This design was run with modified .lib files in place of the original ASAP7 PDK's. Gate delays, capacitances and power were changed (see the excerpt below), so these are not the results of the original ASAP7. The PDK's .lef, .gds and wire RC files are unchanged.

--- src/rtl/dice_roll_engine.sv ---
// Die roller: a synchronised ROLL edge starts a tumble driven by a free-running LFSR,
// then settles on a uniformly distributed 1..N value using rejection sampling.
module dice_roll_engine #(
    parameter int          ROLL_CYCLES = 32,
    parameter logic [15:0] LFSR_SEED   = 16'hACE1
) (
    input  logic       clk,
    input  logic       rst_n,
    input  logic [2:0] dieSelect,
    input  logic       roll_btn,
    output logic [4:0] result,
    output logic       result_valid,
    output logic       rolling,
    output logic [4:0] die_sides
);

    localparam int TC_W = (ROLL_CYCLES > 1) ? $clog2(ROLL_CYCLES) : 1;

    typedef enum logic [1:0] {IDLE, ROLL, SETTLE, DONE} state_t;

    state_t          state_q;
    logic [15:0]     lfsr_q;
    logic [15:0]     lfsr_d;
    logic            s1_q;
    logic            s2_q;
    logic            sprev_q;
    logic            rise;
    logic [TC_W-1:0] tc_q;
    logic [4:0]      test_cnt_q;
    logic [4:0]      result_q;
    logic [4:0]      sides_q;
    logic            valid_q;
    logic            rolling_q;
    logic [5:0]      cand;
    logic            ok;

    function automatic logic [4:0] sides_of(input logic [2:0] code);
        logic [4:0] s;
        case (code)
            3'b000:  s = 5'd4;
            3'b001:  s = 5'd6;
            3'b010:  s = 5'd8;
            3'b011:  s = 5'd10;
            3'b100:  s = 5'd12;
            default: s = 5'd20;
        endcase
        return s;
    endfunction

    // Taps 16,14,13,11 expressed for a right-shifting register.
    always_comb begin
        lfsr_d = {lfsr_q[0] ^ lfsr_q[2] ^ lfsr_q[3] ^ lfsr_q[5], lfsr_q[15:1]};
        cand   = {1'b0, lfsr_q[4:0]} + 6'd1;
        ok     = (cand <= {1'b0, sides_q});
        rise   = s2_q & ~sprev_q;
    end

    always_ff @(posedge clk or negedge rst_n) begin
        if (!rst_n) begin
            lfsr_q  <= LFSR_SEED;
            s1_q    <= 1'b0;
            s2_q    <= 1'b0;
            sprev_q <= 1'b0;
        end else begin
            lfsr_q  <= lfsr_d;
            s1_q    <= roll_btn;
            s2_q    <= s1_q;
            sprev_q <= s2_q;
        end
    end

    always_ff @(posedge clk or negedge rst_n) begin
        if (!rst_n) begin
            state_q    <= IDLE;
            tc_q       <= '0;
            test_cnt_q <= 5'd1;
            result_q   <= '0;
            sides_q    <= '0;
            valid_q    <= 1'b0;
            rolling_q  <= 1'b0;
        end else begin
            case (state_q)
                IDLE, DONE: begin
                    if (rise) begin
                        if (dieSelect[2:1] == 2'b11) begin
                            sides_q    <= 5'd20;
                            result_q   <= test_cnt_q;
                            valid_q    <= 1'b1;
                            test_cnt_q <= (test_cnt_q == 5'd20) ? 5'd1 : test_cnt_q + 5'd1;
                            rolling_q  <= 1'b0;
                            state_q    <= DONE;
                        end else begin
                            sides_q   <= sides_of(dieSelect);
                            valid_q   <= 1'b0;
                            tc_q      <= TC_W'(ROLL_CYCLES - 1);
                            rolling_q <= 1'b1;
                            state_q   <= ROLL;
                        end
                    end
                end
                ROLL: begin
                    if (ok) begin
                        result_q <= cand[4:0];
                    end
                    if (tc_q == '0) begin
                        state_q <= SETTLE;
                    end else begin
                        tc_q <= tc_q - TC_W'(1);
                    end
                end
                SETTLE: begin
                    // Rejected candidates just wait for the next LFSR step.
                    if (ok) begin
                        result_q  <= cand[4:0];
                        valid_q   <= 1'b1;
                        rolling_q <= 1'b0;
                        state_q   <= DONE;
                    end
                end
                default: state_q <= IDLE;
            endcase
        end
    end

    assign result       = result_q;
    assign result_valid = valid_q;
    assign rolling      = rolling_q;
    assign die_sides    = sides_q;

endmodule

--- config.mk ---
export PLATFORM = asap7
export DESIGN_NAME = dice_roll_engine
export DESIGN_NICKNAME = d
export VERILOG_FILES = /design/src/rtl/dice_roll_engine.sv
export SDC_FILE = /design/constraint.sdc
export NUM_CORES = 1
export LEC_CHECK = 0
export BUFFER_PORTS_ARGS = -buffer_cell BUFx2_ASAP7_75t_R
export CORE_MARGIN = 1
export CORE_UTILIZATION = 35
export CORNER = WC
export DETAILED_ROUTE_END_ITERATION = 16
export PLACE_DENSITY = 0.59
export REMOVE_ABC_BUFFERS = 1
export SETUP_SLACK_MARGIN = 2.0
export SLEW_MARGIN = 25
export SYNTH_ARGS = -nofsm -noshare
export SYNTH_HDL_FRONTEND = slang
export SYNTH_SLANG_ARGS = --single-unit
export WC_NLDM_LIB_FILES = /design/modified/asap7sc7p5t_AO_RVT_SS_nldm_211120.lib /design/modified/asap7sc7p5t_INVBUF_RVT_SS_nldm_220122.lib /design/modified/asap7sc7p5t_OA_RVT_SS_nldm_211120.lib /design/modified/asap7sc7p5t_SIMPLE_RVT_SS_nldm_211120.lib /design/modified/asap7sc7p5t_SEQ_RVT_SS_nldm_220123.lib
--- constraint.sdc ---
# times in ps, capacitances in fF
create_clock -name clk -period 500 [get_ports clk]
set_input_delay 75 -clock clk [delete_from_list [all_inputs] [get_ports clk]]
set_output_delay 75 -clock clk [all_outputs]
set_load 1 [all_outputs]
--- asap7_excerpts/config.mk ---
# From asap7/config.mk (excerpt)
# A value set with ?= is a default, which the design's own settings replace.
export DONT_USE_CELLS          = *x1p*_ASAP7* *xp*_ASAP7*
export DONT_USE_CELLS          += SDF* ICG*
export IO_PLACER_H             ?= M4
export IO_PLACER_V             ?= M5
export PLACE_DENSITY ?= 0.60
export MIN_ROUTING_LAYER       ?= M2
export MIN_CLK_ROUTING_LAYER   ?= M4
export MAX_ROUTING_LAYER       ?= M7
--- asap7_excerpts/tech.lef ---
# From asap7/lef/asap7_tech_1x_201209.lef (excerpt)
LAYER M1
  TYPE ROUTING ;
  DIRECTION VERTICAL ;
  PITCH 0.036 ;
  WIDTH 0.018 ;
END M1
LAYER M2
  TYPE ROUTING ;
  DIRECTION HORIZONTAL ;
  WIDTH 0.018 ;
  PITCH 0.045 0.036 ;
END M2
LAYER M3
  TYPE ROUTING ;
  DIRECTION VERTICAL ;
  PITCH 0.036 ;
  WIDTH 0.018 ;
END M3
LAYER M4
  TYPE ROUTING ;
  DIRECTION HORIZONTAL ;
  PITCH 0.048 ;
  WIDTH 0.024 ;
END M4
LAYER M5
  TYPE ROUTING ;
  DIRECTION VERTICAL ;
  PITCH 0.048 ;
  WIDTH 0.024 ;
END M5
LAYER M6
  TYPE ROUTING ;
  DIRECTION HORIZONTAL ;
  PITCH 0.064 ;
  WIDTH 0.032 ;
END M6
LAYER M7
  TYPE ROUTING ;
  DIRECTION VERTICAL ;
  PITCH 0.064 ;
  WIDTH 0.032 ;
  TYPE ROUTING ;
  DIRECTION VERTICAL ;
END M7
# From asap7/lef/asap7sc7p5t_28_R_1x_220121a.lef (excerpt)
SITE asap7sc7p5t
  CLASS CORE ;
  SIZE 0.054 BY 0.270 ;
END asap7sc7p5t
--- asap7_excerpts/setRC.tcl ---
# From asap7/setRC.tcl (excerpt)
# kohm/um and fF/um, for estimates until the routed wires are extracted.
set_layer_rc -layer M2 -resistance 4.62311E-02 -capacitance 1.84542E-01
set_layer_rc -layer M3 -resistance 3.63251E-02 -capacitance 1.53955E-01
set_layer_rc -layer M4 -resistance 2.03083E-02 -capacitance 1.89434E-01
set_layer_rc -layer M5 -resistance 1.93005E-02 -capacitance 1.71593E-01
set_layer_rc -layer M6 -resistance 1.18619E-02 -capacitance 1.76146E-01
set_layer_rc -layer M7 -resistance 1.25311E-02 -capacitance 1.47030E-01
set_wire_rc -signal -resistance 3.23151E-02 -capacitance 1.73323E-01
set_wire_rc -clock -resistance 5.13971E-02 -capacitance 1.44549E-01
--- asap7_excerpts/modified/cells.lib ---
/* modified .lib: these are not the original PDK's values */
/* An excerpt, not the whole library; the values are the modified ones that the flow read. Cells:
   for some kinds of gate, the type with the most total area after synthesis (run 1). Some cells of
   the worst setup path after layout (run 1) are included. Some of that path's arcs have their delay
   table, with only the index points near the path's slews and loads. Where several tables fit an
   arc's edges, the slowest sets its delay; tables that set no delay on this path are left out. The
   other tables are samples, cut to their first index points. Units and nominal conditions, the same
   in each file, are given once. Everything else is left out. */
/* /design/modified/asap7sc7p5t_AO_RVT_SS_nldm_211120.lib (modified) */
library (asap7sc7p5t_AO_RVT_SS_nldm_211120) {
  delay_model : table_lookup;
  capacitive_load_unit (1,ff);
  leakage_power_unit : "1pW";
  time_unit : "1ps";
  voltage_unit : "1V";
  nom_voltage : 0.63;
  lu_table_template (delay_template_7x7_x1) {
    variable_1 : input_net_transition;
    variable_2 : total_output_net_capacitance;
  }
  cell (AO21x1_ASAP7_75t_R) {
    area : 0.08748;
    leakage_power () {
      value : 3015.63;
    }
    pin (Y) {
      direction : output;
      function : "(A1 * A2) + (B)";
      timing () {
        related_pin : "A1";
        timing_sense : positive_unate;
        timing_type : combinational;
        cell_rise (delay_template_7x7_x1) {
          index_1 ("5, 10");
          index_2 ("0.72, 1.44, 2.88");
          values ( \
            "23.0586, 27.9653, 37.0054", \
            "24.2386, 29.1482, 38.1869" \
          );
        }
      }
    }
    pin (A1) {
      direction : input;
      capacitance : 0.391025;
    }
    pin (A2) {
      direction : input;
      capacitance : 0.401472;
    }
    pin (B) {
      direction : input;
      capacitance : 0.402147;
    }
  }
}
/* /design/modified/asap7sc7p5t_INVBUF_RVT_SS_nldm_220122.lib (modified) */
library (asap7sc7p5t_INVBUF_RVT_SS_nldm_211120) {
  lu_table_template (delay_template_7x7_x1) {
    variable_1 : input_net_transition;
    variable_2 : total_output_net_capacitance;
  }
  power_lut_template (power_template_7x7_x1) {
    variable_1 : input_transition_time;
    variable_2 : total_output_net_capacitance;
  }
  cell (BUFx2_ASAP7_75t_R) {
    area : 0.0729;
    leakage_power () {
      value : 3620.93;
    }
    pin (Y) {
      direction : output;
      function : "A";
      timing () {
        related_pin : "A";
        timing_sense : positive_unate;
        timing_type : combinational;
        cell_rise (delay_template_7x7_x1) {
          index_1 ("5, 10, 20");
          index_2 ("1.44, 2.88, 5.76");
          values ( \
            "30.5089, 37.131, 49.2067", \
            "32.8803, 39.532, 51.4835", \
            "37.3712, 43.963, 56.0499" \
          );
        }
      }
    }
    pin (A) {
      direction : input;
      capacitance : 0.52676;
    }
  }
  cell (INVx1_ASAP7_75t_R) {
    area : 0.04374;
    leakage_power () {
      value : 1223.38;
    }
    pin (Y) {
      direction : output;
      function : "!A";
      timing () {
        related_pin : "A";
        timing_sense : negative_unate;
        timing_type : combinational;
        cell_rise (delay_template_7x7_x1) {
          index_1 ("5, 10");
          index_2 ("0.72, 1.44, 2.88");
          values ( \
            "12.6188, 18.5716, 30.3259", \
            "14.866, 20.8599, 32.6277" \
          );
        }
      }
      internal_power () {
        related_pin : "A";
        rise_power (power_template_7x7_x1) {
          index_1 ("5, 10");
          index_2 ("0.72, 1.44");
          values ( \
            "0.0872493, 0.0885962", \
            "0.0847552, 0.086675" \
          );
        }
      }
    }
    pin (A) {
      direction : input;
      capacitance : 0.44565;
    }
  }
}
/* /design/modified/asap7sc7p5t_OA_RVT_SS_nldm_211120.lib (modified) */
library (asap7sc7p5t_OA_RVT_SS_nldm_211120) {
  lu_table_template (delay_template_7x7_x1) {
    variable_1 : input_net_transition;
    variable_2 : total_output_net_capacitance;
  }
  cell (OA21x2_ASAP7_75t_R) {
    area : 0.10206;
    leakage_power () {
      value : 2994.82;
    }
    pin (Y) {
      direction : output;
      function : "(A1 * B) + (A2 * B)";
      timing () {
        related_pin : "A1";
        timing_sense : positive_unate;
        timing_type : combinational;
        cell_rise (delay_template_7x7_x1) {
          index_1 ("5, 10");
          index_2 ("1.44, 2.88, 5.76");
          values ( \
            "21.7421, 25.9196, 33.2112", \
            "22.8444, 27.0278, 34.3217" \
          );
        }
      }
    }
    pin (A1) {
      direction : input;
      capacitance : 0.410404;
    }
    pin (A2) {
      direction : input;
      capacitance : 0.434339;
    }
    pin (B) {
      direction : input;
      capacitance : 0.425286;
    }
  }
}
/* /design/modified/asap7sc7p5t_SIMPLE_RVT_SS_nldm_211120.lib (modified) */
library (asap7sc7p5t_SIMPLE_RVT_SS_nldm_211120) {
  lu_table_template (delay_template_7x7_x1) {
    variable_1 : input_net_transition;
    variable_2 : total_output_net_capacitance;
  }
  power_lut_template (power_template_7x7_x1) {
    variable_1 : input_transition_time;
    variable_2 : total_output_net_capacitance;
  }
  cell (AND2x2_ASAP7_75t_R) {
    area : 0.08748;
    leakage_power () {
      value : 2213.29;
    }
    pin (Y) {
      direction : output;
      function : "(A * B)";
      timing () {
        related_pin : "A";
        timing_sense : positive_unate;
        timing_type : combinational;
        cell_rise (delay_template_7x7_x1) {
          index_1 ("5, 10, 20");
          index_2 ("1.44, 2.88");
          values ( \
            "29.4649, 35.3729", \
            "30.9497, 36.8548", \
            "33.6774, 39.5641" \
          );
        }
      }
    }
    pin (A) {
      direction : input;
      capacitance : 0.447496;
    }
    pin (B) {
      direction : input;
      capacitance : 0.490388;
    }
  }
  cell (MAJx2_ASAP7_75t_R) {
    area : 0.13122;
    leakage_power () {
      value : 3282.59;
    }
    pin (Y) {
      direction : output;
      function : "(A * B) + (A * C) + (B * C)";
      timing () {
        related_pin : "A";
        timing_sense : positive_unate;
        timing_type : combinational;
        cell_rise (delay_template_7x7_x1) {
          index_1 ("5, 10");
          index_2 ("1.44, 2.88");
          values ( \
            "39.0033, 46.2474", \
            "40.8795, 48.1035" \
          );
        }
      }
    }
    pin (A) {
      direction : input;
      capacitance : 0.478057;
    }
    pin (B) {
      direction : input;
      capacitance : 0.899758;
    }
    pin (C) {
      direction : input;
      capacitance : 0.759054;
    }
  }
  cell (NAND2x1_ASAP7_75t_R) {
    area : 0.08748;
    leakage_power () {
      value : 1121.89;
    }
    pin (Y) {
      direction : output;
      function : "(!A) + (!B)";
      timing () {
        related_pin : "A";
        timing_sense : negative_unate;
        timing_type : combinational;
        cell_rise (delay_template_7x7_x1) {
          index_1 ("5, 10, 20");
          index_2 ("0.72, 1.44");
          values ( \
            "15.7, 20.6783", \
            "17.4246, 22.4456", \
            "21.1351, 26.1256" \
          );
        }
      }
    }
    pin (A) {
      direction : input;
      capacitance : 0.776915;
    }
    pin (B) {
      direction : input;
      capacitance : 0.776533;
    }
  }
  cell (NOR2x1_ASAP7_75t_R) {
    area : 0.08748;
    leakage_power () {
      value : 1203.75;
    }
    pin (Y) {
      direction : output;
      function : "(!A * !B)";
      timing () {
        related_pin : "A";
        timing_sense : negative_unate;
        timing_type : combinational;
        cell_rise (delay_template_7x7_x1) {
          index_1 ("5, 10, 20");
          index_2 ("0.72, 1.44, 2.88");
          values ( \
            "10.0402, 13.3883, 20.0113", \
            "11.2153, 14.5882, 21.2385", \
            "13.2496, 16.6477, 23.3384" \
          );
        }
      }
    }
    pin (A) {
      direction : input;
      capacitance : 0.836782;
    }
    pin (B) {
      direction : input;
      capacitance : 0.850532;
    }
  }
  cell (OR3x1_ASAP7_75t_R) {
    area : 0.08748;
    leakage_power () {
      value : 2235.24;
    }
    pin (Y) {
      direction : output;
      function : "(A) + (B) + (C)";
      timing () {
        related_pin : "A";
        timing_sense : positive_unate;
        timing_type : combinational;
        cell_fall (delay_template_7x7_x1) {
          index_1 ("20, 40, 80");
          index_2 ("1.44, 2.88");
          values ( \
            "57.527, 68.171", \
            "64.0281, 74.6783", \
            "75.6863, 86.5775" \
          );
        }
      }
      timing () {
        related_pin : "B";
        timing_sense : positive_unate;
        timing_type : combinational;
        cell_fall (delay_template_7x7_x1) {
          index_1 ("20, 40");
          index_2 ("0.72, 1.44");
          values ( \
            "53.8309, 60.3445", \
            "58.9667, 65.4976" \
          );
        }
      }
      internal_power () {
        related_pin : "C";
        rise_power (power_template_7x7_x1) {
          index_1 ("5, 10, 20");
          index_2 ("0.72, 1.44");
          values ( \
            "0.0708732, 0.0734153", \
            "0.0694566, 0.0719995", \
            "0.0659825, 0.0681229" \
          );
        }
      }
    }
    pin (A) {
      direction : input;
      capacitance : 0.52172;
    }
    pin (B) {
      direction : input;
      capacitance : 0.485358;
    }
    pin (C) {
      direction : input;
      capacitance : 0.485853;
    }
  }
  cell (OR4x1_ASAP7_75t_R) {
    area : 0.10206;
    pin (Y) {
      direction : output;
      function : "(A) + (B) + (C) + (D)";
      timing () {
        related_pin : "C";
        timing_sense : positive_unate;
        timing_type : combinational;
        cell_fall (delay_template_7x7_x1) {
          index_1 ("20, 40");
          index_2 ("1.44, 2.88");
          values ( \
            "76.709, 88.6252", \
            "80.7826, 92.713" \
          );
        }
      }
    }
    pin (A) {
      direction : input;
      capacitance : 0.526289;
    }
    pin (B) {
      direction : input;
      capacitance : 0.484386;
    }
    pin (C) {
      direction : input;
      capacitance : 0.48056;
    }
    pin (D) {
      direction : input;
      capacitance : 0.498699;
    }
  }
  cell (TIEHIx1_ASAP7_75t_R) {
    area : 0.04374;
    leakage_power () {
      value : 2.15547;
    }
    pin (H) {
      direction : output;
      function : "1";
    }
  }
  cell (XNOR2x2_ASAP7_75t_R) {
    area : 0.16038;
    leakage_power () {
      value : 6199.12;
    }
    pin (Y) {
      direction : output;
      function : "(A * B) + (!A * !B)";
    }
    pin (A) {
      direction : input;
      capacitance : 0.884147;
    }
    pin (B) {
      direction : input;
      capacitance : 0.841615;
    }
  }
  cell (XOR2x2_ASAP7_75t_R) {
    area : 0.16038;
    pin (Y) {
      direction : output;
      function : "(A * !B) + (!A * B)";
      timing () {
        related_pin : "A";
        timing_sense : positive_unate;
        timing_type : combinational;
        when : "!B";
        cell_fall (delay_template_7x7_x1) {
          index_1 ("40, 80");
          index_2 ("1.44, 2.88");
          values ( \
            "65.5349, 72.6931", \
            "80.3988, 87.7978" \
          );
        }
      }
    }
    pin (A) {
      direction : input;
      capacitance : 0.83031;
    }
    pin (B) {
      direction : input;
      capacitance : 0.883133;
    }
  }
}
/* /design/modified/asap7sc7p5t_SEQ_RVT_SS_nldm_220123.lib (modified) */
library (asap7sc7p5t_SEQ_RVT_SS_nldm_220123) {
  lu_table_template (delay_template_7x7) {
    variable_1 : input_net_transition;
    variable_2 : total_output_net_capacitance;
  }
  power_lut_template (passive_power_template_7x1) {
    variable_1 : input_transition_time;
  }
  cell (DFFASRHQNx1_ASAP7_75t_R) {
    area : 0.37908;
    leakage_power () {
      value : 4685.14;
    }
    pin (QN) {
      direction : output;
      function : "IQN";
      timing () {
        related_pin : "CLK";
        timing_sense : non_unate;
        timing_type : rising_edge;
        cell_fall (delay_template_7x7) {
          index_1 ("40, 80");
          index_2 ("1.44, 2.88");
          values ( \
            "113.369, 129.145", \
            "125.636, 141.414" \
          );
        }
      }
    }
    pin (CLK) {
      direction : input;
      capacitance : 0.338506;
      internal_power () {
        when : "(!D * !RESETN * !SETN * !QN)";
        rise_power (passive_power_template_7x1) {
          index_1 ("5, 10, 20");
          values ( \
            "0.123115, 0.122204, 0.120759" \
          );
        }
      }
    }
    pin (D) {
      direction : input;
      capacitance : 0.411693;
    }
    pin (RESETN) {
      direction : input;
      capacitance : 0.54914;
    }
    pin (SETN) {
      direction : input;
      capacitance : 0.8006;
    }
    ff (IQN,IQNN) {
      clear : "!SETN";
      clocked_on : "CLK";
      next_state : "!D";
      preset : "!RESETN";
    }
  }
}
Results with the modified .lib:
==> The excerpt's cells in the synthesized netlist (run 1) <==
{ "synth_cell_usage": {"columns": ["lib_cell", "count", "area_um2"], "rows": [
  ["DFFASRHQNx1", 42, 15.921],
  ["INVx1", 39, 1.706],
  ["OR3x1", 11, 0.962],
  ["XNOR2x2", 6, 0.962],
  ["XOR2x2", 6, 0.962],
  ["OA21x2", 9, 0.919],
  ["AO21x1", 10, 0.875],
  ["NOR2x1", 8, 0.700],
  ["BUFx2", 9, 0.656],
  ["AND2x2", 7, 0.612],
  ["NAND2x1", 6, 0.525],
  ["OR4x1", 3, 0.306],
  ["MAJx2", 2, 0.262],
  ["TIEHIx1", 1, 0.044],
  ["types not in the excerpt (12)", 35, 3.878],
  ["total", 194, 29.291]
]} }

==> Worst setup path after layout (run 1), arc by arc <==
Loads are pin plus wire capacitance. Wire resistance can move a delay away from a plain table lookup.
{ "layout_path_start": {"path_kind": "register to register", "launch_clock_arrival_ps": 94.9} }
{ "layout_path_arcs": {"columns": ["lib_cell", "pins", "edge_in_out", "wire_delay_in_ps", "in_slew_ps", "fanout", "load_cap_fF", "cell_delay_ps", "out_arrival_ps"], "rows": [
  ["DFFASRHQNx1", "CLK to QN", "rise to fall", 0.0, 55.3, 2, 1.53, 119.0, 213.9],
  ["XOR2x2", "A to Y", "fall to fall", 0.1, 50.5, 2, 1.22, 68.3, 282.3],
  ["OR3x1", "B to Y", "fall to fall", 0.1, 23.2, 2, 1.14, 58.4, 340.8],
  ["OR3x1", "A to Y", "fall to fall", 0.1, 27.6, 3, 1.83, 62.8, 403.7],
  ["OR4x1", "C to Y", "fall to fall", 0.2, 36.0, 3, 2.20, 86.2, 490.0],
  ["XOR2x2", "A to Y", "fall to rise", 0.1, 46.8, 1, 0.52, 73.2, 563.4]
]} }
{ "layout_capture": {"arrival_time_ps": 563.4, "t_required_ps": 566.5, "slack_ps": 3.1} }

Results with the modified .lib:
==> results of run 1 <==
## worst register-to-register path, stage delays in order (launching register included)
cell                     delay (ps)
DFFASRHQNx1_ASAP7_75t_R         119
XOR2x2_ASAP7_75t_R               68
OR3x1_ASAP7_75t_R                59
OR3x1_ASAP7_75t_R                63
OR4x1_ASAP7_75t_R                86
XOR2x2_ASAP7_75t_R               73
## cell families (layout without fill, tap and decap cells)
family | Yosys count | after routing
simple gates | 48 | 48
compound gates | 40 | 40
xor+xnor | 12 | 12
flops | 42 | 42
other cells | 2 | 43
buf+inv | 48 | 78
fa+ha+maj | 2 | 2
## final cells by class
| type | count | area, um^2 | area share (%) |
|---|---|---|---|
| multi-input cells | 102 | 10.9 | 31.1 |
| clock buffers | 5 | 0.365 | 1.04 |
| inverters | 39 | 1.71 | 4.85 |
| flip-flops and latches | 42 | 15.9 | 45.3 |
| repair buffers | 32 | 2.33 | 6.64 |
| clock inverters | 2 | 0.0875 | 0.249 |
| tie cells | 43 | 1.88 | 5.35 |
| well taps | 66 | 1.92 | 5.48 |
## metrics by stage
stage          instance area (um^2)  worst slack, ps  instances  utilization [%]  hold WS (ps)
3_5_place_dp                   34.5             6.55        322             42.7          77.4
4_1_cts                        35.1             3.07        330             43.4         0.866
6_report                       35.1             3.12        331             43.5          3.21
3_3_place_gp                   34.5             11.0        322             42.7          76.2
5_1_grt                        35.1            -11.8        331             43.5          2.75
2_1_floorplan                  30.4            -70.6        226                -          27.4
## synth_stat cells
cell type	instances	share of area, %
OA21x2_ASAP7_75t_R	9	3.1
AO21x1_ASAP7_75t_R	10	3.0
NAND3x1_ASAP7_75t_R	1	0.55
XOR2x2_ASAP7_75t_R	6	3.3
BUFx2_ASAP7_75t_R	9	2.2
OR3x1_ASAP7_75t_R	11	3.3
AND4x1_ASAP7_75t_R	3	1.0
TIEHIx1_ASAP7_75t_R	1	0.15
AND3x1_ASAP7_75t_R	7	2.1
NAND2x1_ASAP7_75t_R	6	1.8
INVx1_ASAP7_75t_R	39	5.8
MAJx2_ASAP7_75t_R	2	0.90
OR4x1_ASAP7_75t_R	3	1.0
OA211x2_ASAP7_75t_R	4	1.6
XNOR2x2_ASAP7_75t_R	6	3.3
AND2x2_ASAP7_75t_R	7	2.1
DFFASRHQNx1_ASAP7_75t_R	42	54
OAI22x1_ASAP7_75t_R	2	1.0
AND3x2_ASAP7_75t_R	1	0.35
AO32x1_ASAP7_75t_R	3	1.2
AOI211x1_ASAP7_75t_R	1	0.60
AOI21x1_ASAP7_75t_R	4	1.6
OR2x2_ASAP7_75t_R	1	0.30
OAI21x1_ASAP7_75t_R	7	2.8
TIELOx1_ASAP7_75t_R	1	0.15
NOR2x1_ASAP7_75t_R	8	2.4
## what timing repair did
item / CTS / global route
setup buffers: 0 / 0
hold buffers: 1 / 1
hold endpoints to repair: 1 / 1
pin swaps: 1 / 5
endpoints found under the setup margin: 1 / 3
## registers in the layout, summed over array words and instances (netlist names)
name,count
state_q,2
result,5
s1_q,1
rolling,1
s2_q,1
result_valid,1
test_cnt_q,5
lfsr_q,16
sprev_q,1
die_sides,4
tc_q,5
## final timing paths
path                              startpoint             to  slack, ps  depth (start not counted)
worst max-delay path              state_q[0]  test_cnt_q[3]          3                          5
worst min-delay path                   rst_n     lfsr_q[14]          3                          1
worst max register to register    state_q[0]  test_cnt_q[3]          3                          5
worst min register to register    lfsr_q[12]     lfsr_q[11]         69                          1
max in group asynchronous              rst_n        tc_q[1]        322                          2
min in group clk                dieSelect[2]   die_sides[3]         12                          3
## per-layer routing
metal	GRT usage (%)	wire length [um]	up-vias
M1	-	-	716
M2	12.1	197	1012
M3	8.89	210	61
M4	1.93	35	9
M5	1.26	9	0
M6	0	0	0
M7	0	0	-
## power by group
part           internal, mW  leakage [nW]  switching (mW)
Clock               0.00835          10.3          0.0187
Combinational        0.0637           322          0.0635
Sequential           0.0510           110          0.0144
==> impl_summary.txt, run 1 <==
----------------------------------------------------
[Yosys]
  Yosys warning count ... 1
  Average instance area after synthesis ... 0.151 um^2
  Post-synthesis instance area ... 29.3 um^2
  Adder and majority gate portion of the synthesized area ... 0.896%
  Post-synthesis sequential area ratio ... 54.4%
  Synth Instances ... 194
  Netlist cell types ... 26
  Fraction of synthesized cell area in xor and xnor cells ... 6.57%
  Area fraction in and, or, nand and nor cells after synthesis ... 14.9%
  Compound-cell area share of the yosys netlist ... 14.9%
  Seq cells post-synth ... 42
  Dominant combinational cell family by area after synthesis ... simple AND/OR/NAND/NOR gates

[Clocking]
  Clk pin slew, worst setup/hold paths ... 55 ps
  CTS H-Tree Depth ... 2
  Clock root buffer ... BUFx2_ASAP7_75t_R
  Total clock sinks ... 42
  Source-to-sink clock delay at the later pin of the worst-skew pair ... 95 ps
  Number of cells upsized or downsized after cts ... 0
  Max Buffers Root-to-Sink ... 2
  Clock tree from TritonCTS ... done
  Number of buffers inserted during clock tree synthesis ... 5

[Timing]
  Maximum operating frequency ... 2010 MHz
  Setup-failing EPs final ... 0
  Actual transition at the worst max-transition pin ... 211 ps
  Max-slew headroom ... 33.9%
  Final setup skew ... 7.86 ps
  Final critical delay including setup and external delays ... 497 ps
  Setup_tns ... 0 ps
  Number of endpoints with negative hold slack in the final report ... 0
  Ratio of final minimum period to clock period ... 99.4%
  Total count of max-transition violations in the final report ... 0
  Setup repair after global routing missed its margin ... yes

[Placement]
  I/O Buffers ... 16
  GPL Wtd Cong ... 0.512
  DPL Wire Length ... 362 um

[Worst setup path]
  Kind of launch point of the worst setup path ... flip-flop
  Required time reported for the critical path endpoint ... 567 ps
  Crit-path max cell delay ... 119 ps
  Kind of capture point of the worst setup path ... flip-flop
  Buf+Inv Stages, Crit Path ... 0
  CP max-delay cell ... DFFASRHQNx1_ASAP7_75t_R
  Crit Path Class ... reg2reg
  Crit path max-delay family ... simple AND/OR/NAND/NOR gates
  List of cells traversed by the critical path ... XOR2x2 > OR3x1 > OR3x1 > OR4x1 > XOR2x2
  CP Max Fanout ... 3
  Arrival time at the worst endpoint ... 563 ps

[Die]
  Horizontal die dimension ... 11.1 um
  Area of the core ... 80.8 um^2
  Starting density of the core ... 36.2%
  Num rows ... 33
  Overall die area ... 124 um^2
  Boundary pin count ... 18
  Height of the chip ... 11.1 um

[Pwr]
  Cell area power density ... 6260 mW/mm^2
  Overall power of the completed layout ... 220 uW
  Leakage power ... 442 nW
  Worst-case vdd ir drop ... 0.00164 V

[Detailed routing]
  Count of routing violations after the opening detailed-route iteration ... 31
  Number of routed nets with antenna violations ... 0
  Via/cell ratio ... 5.43
  Number of vias in the routed layout ... 1798
  Detailed-route DRC error count ... 0
  Post-DR wirelength/cell ... 1.37 um
  DR pass1 iterations ... 3
  Total wirelength of the detailed-routed design ... 452 um

[GRT]
  Number of global-route vias before repair ... 1678
  Aggregate global-route resource usage ... 4.91%
  Pin count of the biggest net entering global routing ... 29
  Wire length of the first global-routing pass ... 789 um
  Remaining global-route overflow ... 0

[Finish]
  Layout area overhead ... 20.0%
  Fraction of final layout cells with drive strength greater than 1 ... 27.5%
  Antenna diode count ... 0
  Most used cells in the layout excluding fill and tap cells ... DFFASRHQNx1_ASAP7_75t_R, TIEHIx1_ASAP7_75t_R, INVx1_ASAP7_75t_R
  Filler Cell Count ... 434
  Final #Nets ... 271

[Run]
  Number of maximum-capacitance violations ... 0

[Status]
  Outcome ... finished, final reports clean

[Hold path]
  Worst min path class ... in2async

----------------------------------------------------
Power figures use the tool's default switching activity.
==> run 2, diff against run 1 <==
--- a/config.mk
+++ b/config.mk
@@ -7,10 +7,10 @@
 export LEC_CHECK = 0
 export BUFFER_PORTS_ARGS = -buffer_cell BUFx2_ASAP7_75t_R
 export CORE_MARGIN = 1
-export CORE_UTILIZATION = 35
+export CORE_UTILIZATION = 45
 export CORNER = WC
 export DETAILED_ROUTE_END_ITERATION = 16
-export PLACE_DENSITY = 0.59
+export PLACE_DENSITY_LB_ADDON = 0.1
 export REMOVE_ABC_BUFFERS = 1
 export SETUP_SLACK_MARGIN = 2.0
 export SLEW_MARGIN = 25
Results with the modified .lib:
==> run 2 against run 1 <==
  * Setup slack improved by 1.6 ps
  * Final area rose by 0.33%
  * Core utilization grew 13 points
  * Combinational power is essentially flat
  * Fmax up 0.33%
  * Final cell count shrank 1.5%
  * Die area down 18%
  * Sequential share of layout area shrank 0.15 points
  * Wire length grew 2.9%
  * Register-to-register slack improved by 2 ps
  * Critical path type unchanged
  * Largest cell class unchanged
  * Largest power group unchanged
==> impl_summary.txt, run 2 (synthesis gave the netlist of run 1 again) <==
----------------------------------------------------
[Worst setup path]
  Arrival time at the worst endpoint ... 575 ps
  Crit Path Class ... reg2reg
  CP Max Fanout ... 3
  CP max-delay cell ... DFFASRHQNx1_ASAP7_75t_R
  Crit-path max cell delay ... 122 ps
  Kind of launch point of the worst setup path ... flip-flop
  Reg2Reg Capture Point ... test_cnt_q[3]
  Kind of capture point of the worst setup path ... flip-flop
  Required time reported for the critical path endpoint ... 580 ps
  List of cells traversed by the critical path ... XOR2x2 > OR3x1 > OR3x1 > OR4x1 > XOR2x2
  Crit Reg-Reg Startpoint ... state_q[0]
  Reg2reg setup slack ... 5 ps
  Worst Reg2Reg Path Length in Cells ... 5

[Clocking]
  Total clock sinks ... 42
  Number of cells upsized or downsized after cts ... 0
  Source-to-sink clock delay at the later pin of the worst-skew pair ... 101 ps
  Max Buffers Root-to-Sink ... 2
  Clock tree from TritonCTS ... done
  Number of buffers inserted during clock tree synthesis ... 5
  Clk pin slew, worst setup/hold paths ... 61 ps
  Clock root buffer ... BUFx2_ASAP7_75t_R
  CTS H-Tree Depth ... 2
  Setup Fix Bufs, Post-CTS ... 0

[Timing]
  Setup_tns ... 0 ps
  Total count of max-transition violations in the final report ... 0
  Maximum operating frequency ... 2020 MHz
  Setup repair after global routing missed its margin ... yes
  Ratio of final minimum period to clock period ... 99.1%
  Max-slew headroom ... 50.9%
  Actual transition at the worst max-transition pin ... 157 ps
  Setup-failing EPs final ... 0
  Final critical delay including setup and external delays ... 495 ps
  Final setup skew ... 9.55 ps
  Number of endpoints with negative hold slack in the final report ... 0

[Die]
  Area of the core ... 62.6 um^2
  Horizontal die dimension ... 10.1 um
  Num rows ... 29
  Height of the chip ... 10.1 um
  Overall die area ... 101 um^2
  Boundary pin count ... 18
  Starting density of the core ... 46.8%

[Hold path]
  Worst min path class ... in2async

[Detailed routing]
  DR pass1 iterations ... 3
  Number of routed nets with antenna violations ... 0
  Via/cell ratio ... 5.80
  Number of vias in the routed layout ... 1891
  Total wirelength of the detailed-routed design ... 465 um
  Post-DR wirelength/cell ... 1.43 um
  Detailed-route DRC error count ... 0
  Count of routing violations after the opening detailed-route iteration ... 44

[Finish]
  Top register by number of flip-flops ... lfsr_q
  Layout area overhead ... 20.4%
  Final cell count without fillers ... 326
  Fraction of final layout cells with drive strength greater than 1 ... 28.7%
  Final #Nets ... 273
  Max reg flops ... 16
  Antenna diode count ... 0
  Post-route design area ... 35.3 um^2
  Most used cells in the layout excluding fill and tap cells ... DFFASRHQNx1_ASAP7_75t_R, TIEHIx1_ASAP7_75t_R, INVx1_ASAP7_75t_R

[Pwr]
  Cell area power density ... 6440 mW/mm^2
  Leakage power ... 454 nW
  Worst-case vdd ir drop ... 0.00135 V

[GRT]
  Pin count of the biggest net entering global routing ... 32
  Remaining global-route overflow ... 0
  Number of global-route vias before repair ... 1720
  Wire length of the first global-routing pass ... 784 um
  Aggregate global-route resource usage ... 6.20%

[Status]
  Outcome ... finished, final reports clean

[Run]
  Number of maximum-capacitance violations ... 0

[Placement]
  Count of placed standard cells including taps ... 314
  GPL Wtd Cong ... 0.528
  DPL Wire Length ... 354 um
  I/O Buffers ... 16
  Placed cell area ... 34.3 um^2

----------------------------------------------------
-- run 2: cell count changes in the layout (fill, tap and decap cells not counted) --
cell and change:
INVx5_ASAP7_75t_R +1, BUFx3_ASAP7_75t_R +2, BUFx4f_ASAP7_75t_R +1, INVx1_ASAP7_75t_R -1
-- run 2: cell type report --
| cell class | count | area [um^2] |
|---|---|---|
| Tap cell | 58 | 1.69 |
| Inverter | 39 | 1.71 |
| Timing Repair Buffer | 34 | 2.51 |
| Sequential cell | 42 | 15.9 |
| Clock inverter | 2 | 0.146 |
| Tie cell | 43 | 1.88 |
| Multi-Input combinational cell | 102 | 10.9 |
| Fill cell | 375 | 27.3 |
| Clock buffer | 6 | 0.481 |
-- run 2: worst max-delay path by stage --
stage,from,depth (start not counted),to,slack (ps)
5_1_grt,state_q[0],5,test_cnt_q[3],-8
4_1_cts,state_q[1],5,test_cnt_q[3],4
2_1_floorplan,state_q[0],5,test_cnt_q[3],-71
3_3_place_gp,state_q[1],5,test_cnt_q[3],9
6_report,state_q[0],5,test_cnt_q[3],5
3_5_place_dp,state_q[1],5,test_cnt_q[3],-0.8
-- run 2: what timing repair did --
item,4_1_cts,5_1_grt
hold endpoints to repair,1,22
hold buffers,2,2
pin swaps,1,5
endpoints found under the setup margin,1,2
-- run 2: per-stage QoR --
step	hold WS [ps]	utilization, %	worst slack, ps	power (mW)
2_1_floorplan	27.4	-	-70.6	0.161
3_3_place_gp	75.8	54.8	8.90	0.194
3_5_place_dp	76.9	54.8	-0.821	0.195
4_1_cts	3.46	56.1	3.53	0.229
5_1_grt	4.73	56.3	-7.76	0.241
6_report	11.4	56.3	4.73	0.227
-- run 2: critical path: cells and delay by family (launching register included) --
kind,cells,cell delay (ps)
and+or+nand+nor,3,211
DFF,1,122
xor gates and xnor gates,2,142
-- run 2: layer usage --
metal / GRT usage [%] / wire (um) / vias to the layer above / share of wire, %
M1: - / - / 721 / -
M2: 14.5 / 195 / 1088 / 42
M3: 11.5 / 220 / 68 / 47
M4: 2.31 / 37 / 14 / 8.0
M5: 2.24 / 12 / 0 / 2.6
M6: 0 / 0 / 0 / 0
M7: 0 / 0 / - / 0
-- run 2: power breakdown --
part	switching, mW	internal [mW]
Sequential	0.0148	0.0510
Clock	0.0217	0.0119
Combinational	0.0633	0.0640
Total	0.0997	0.127
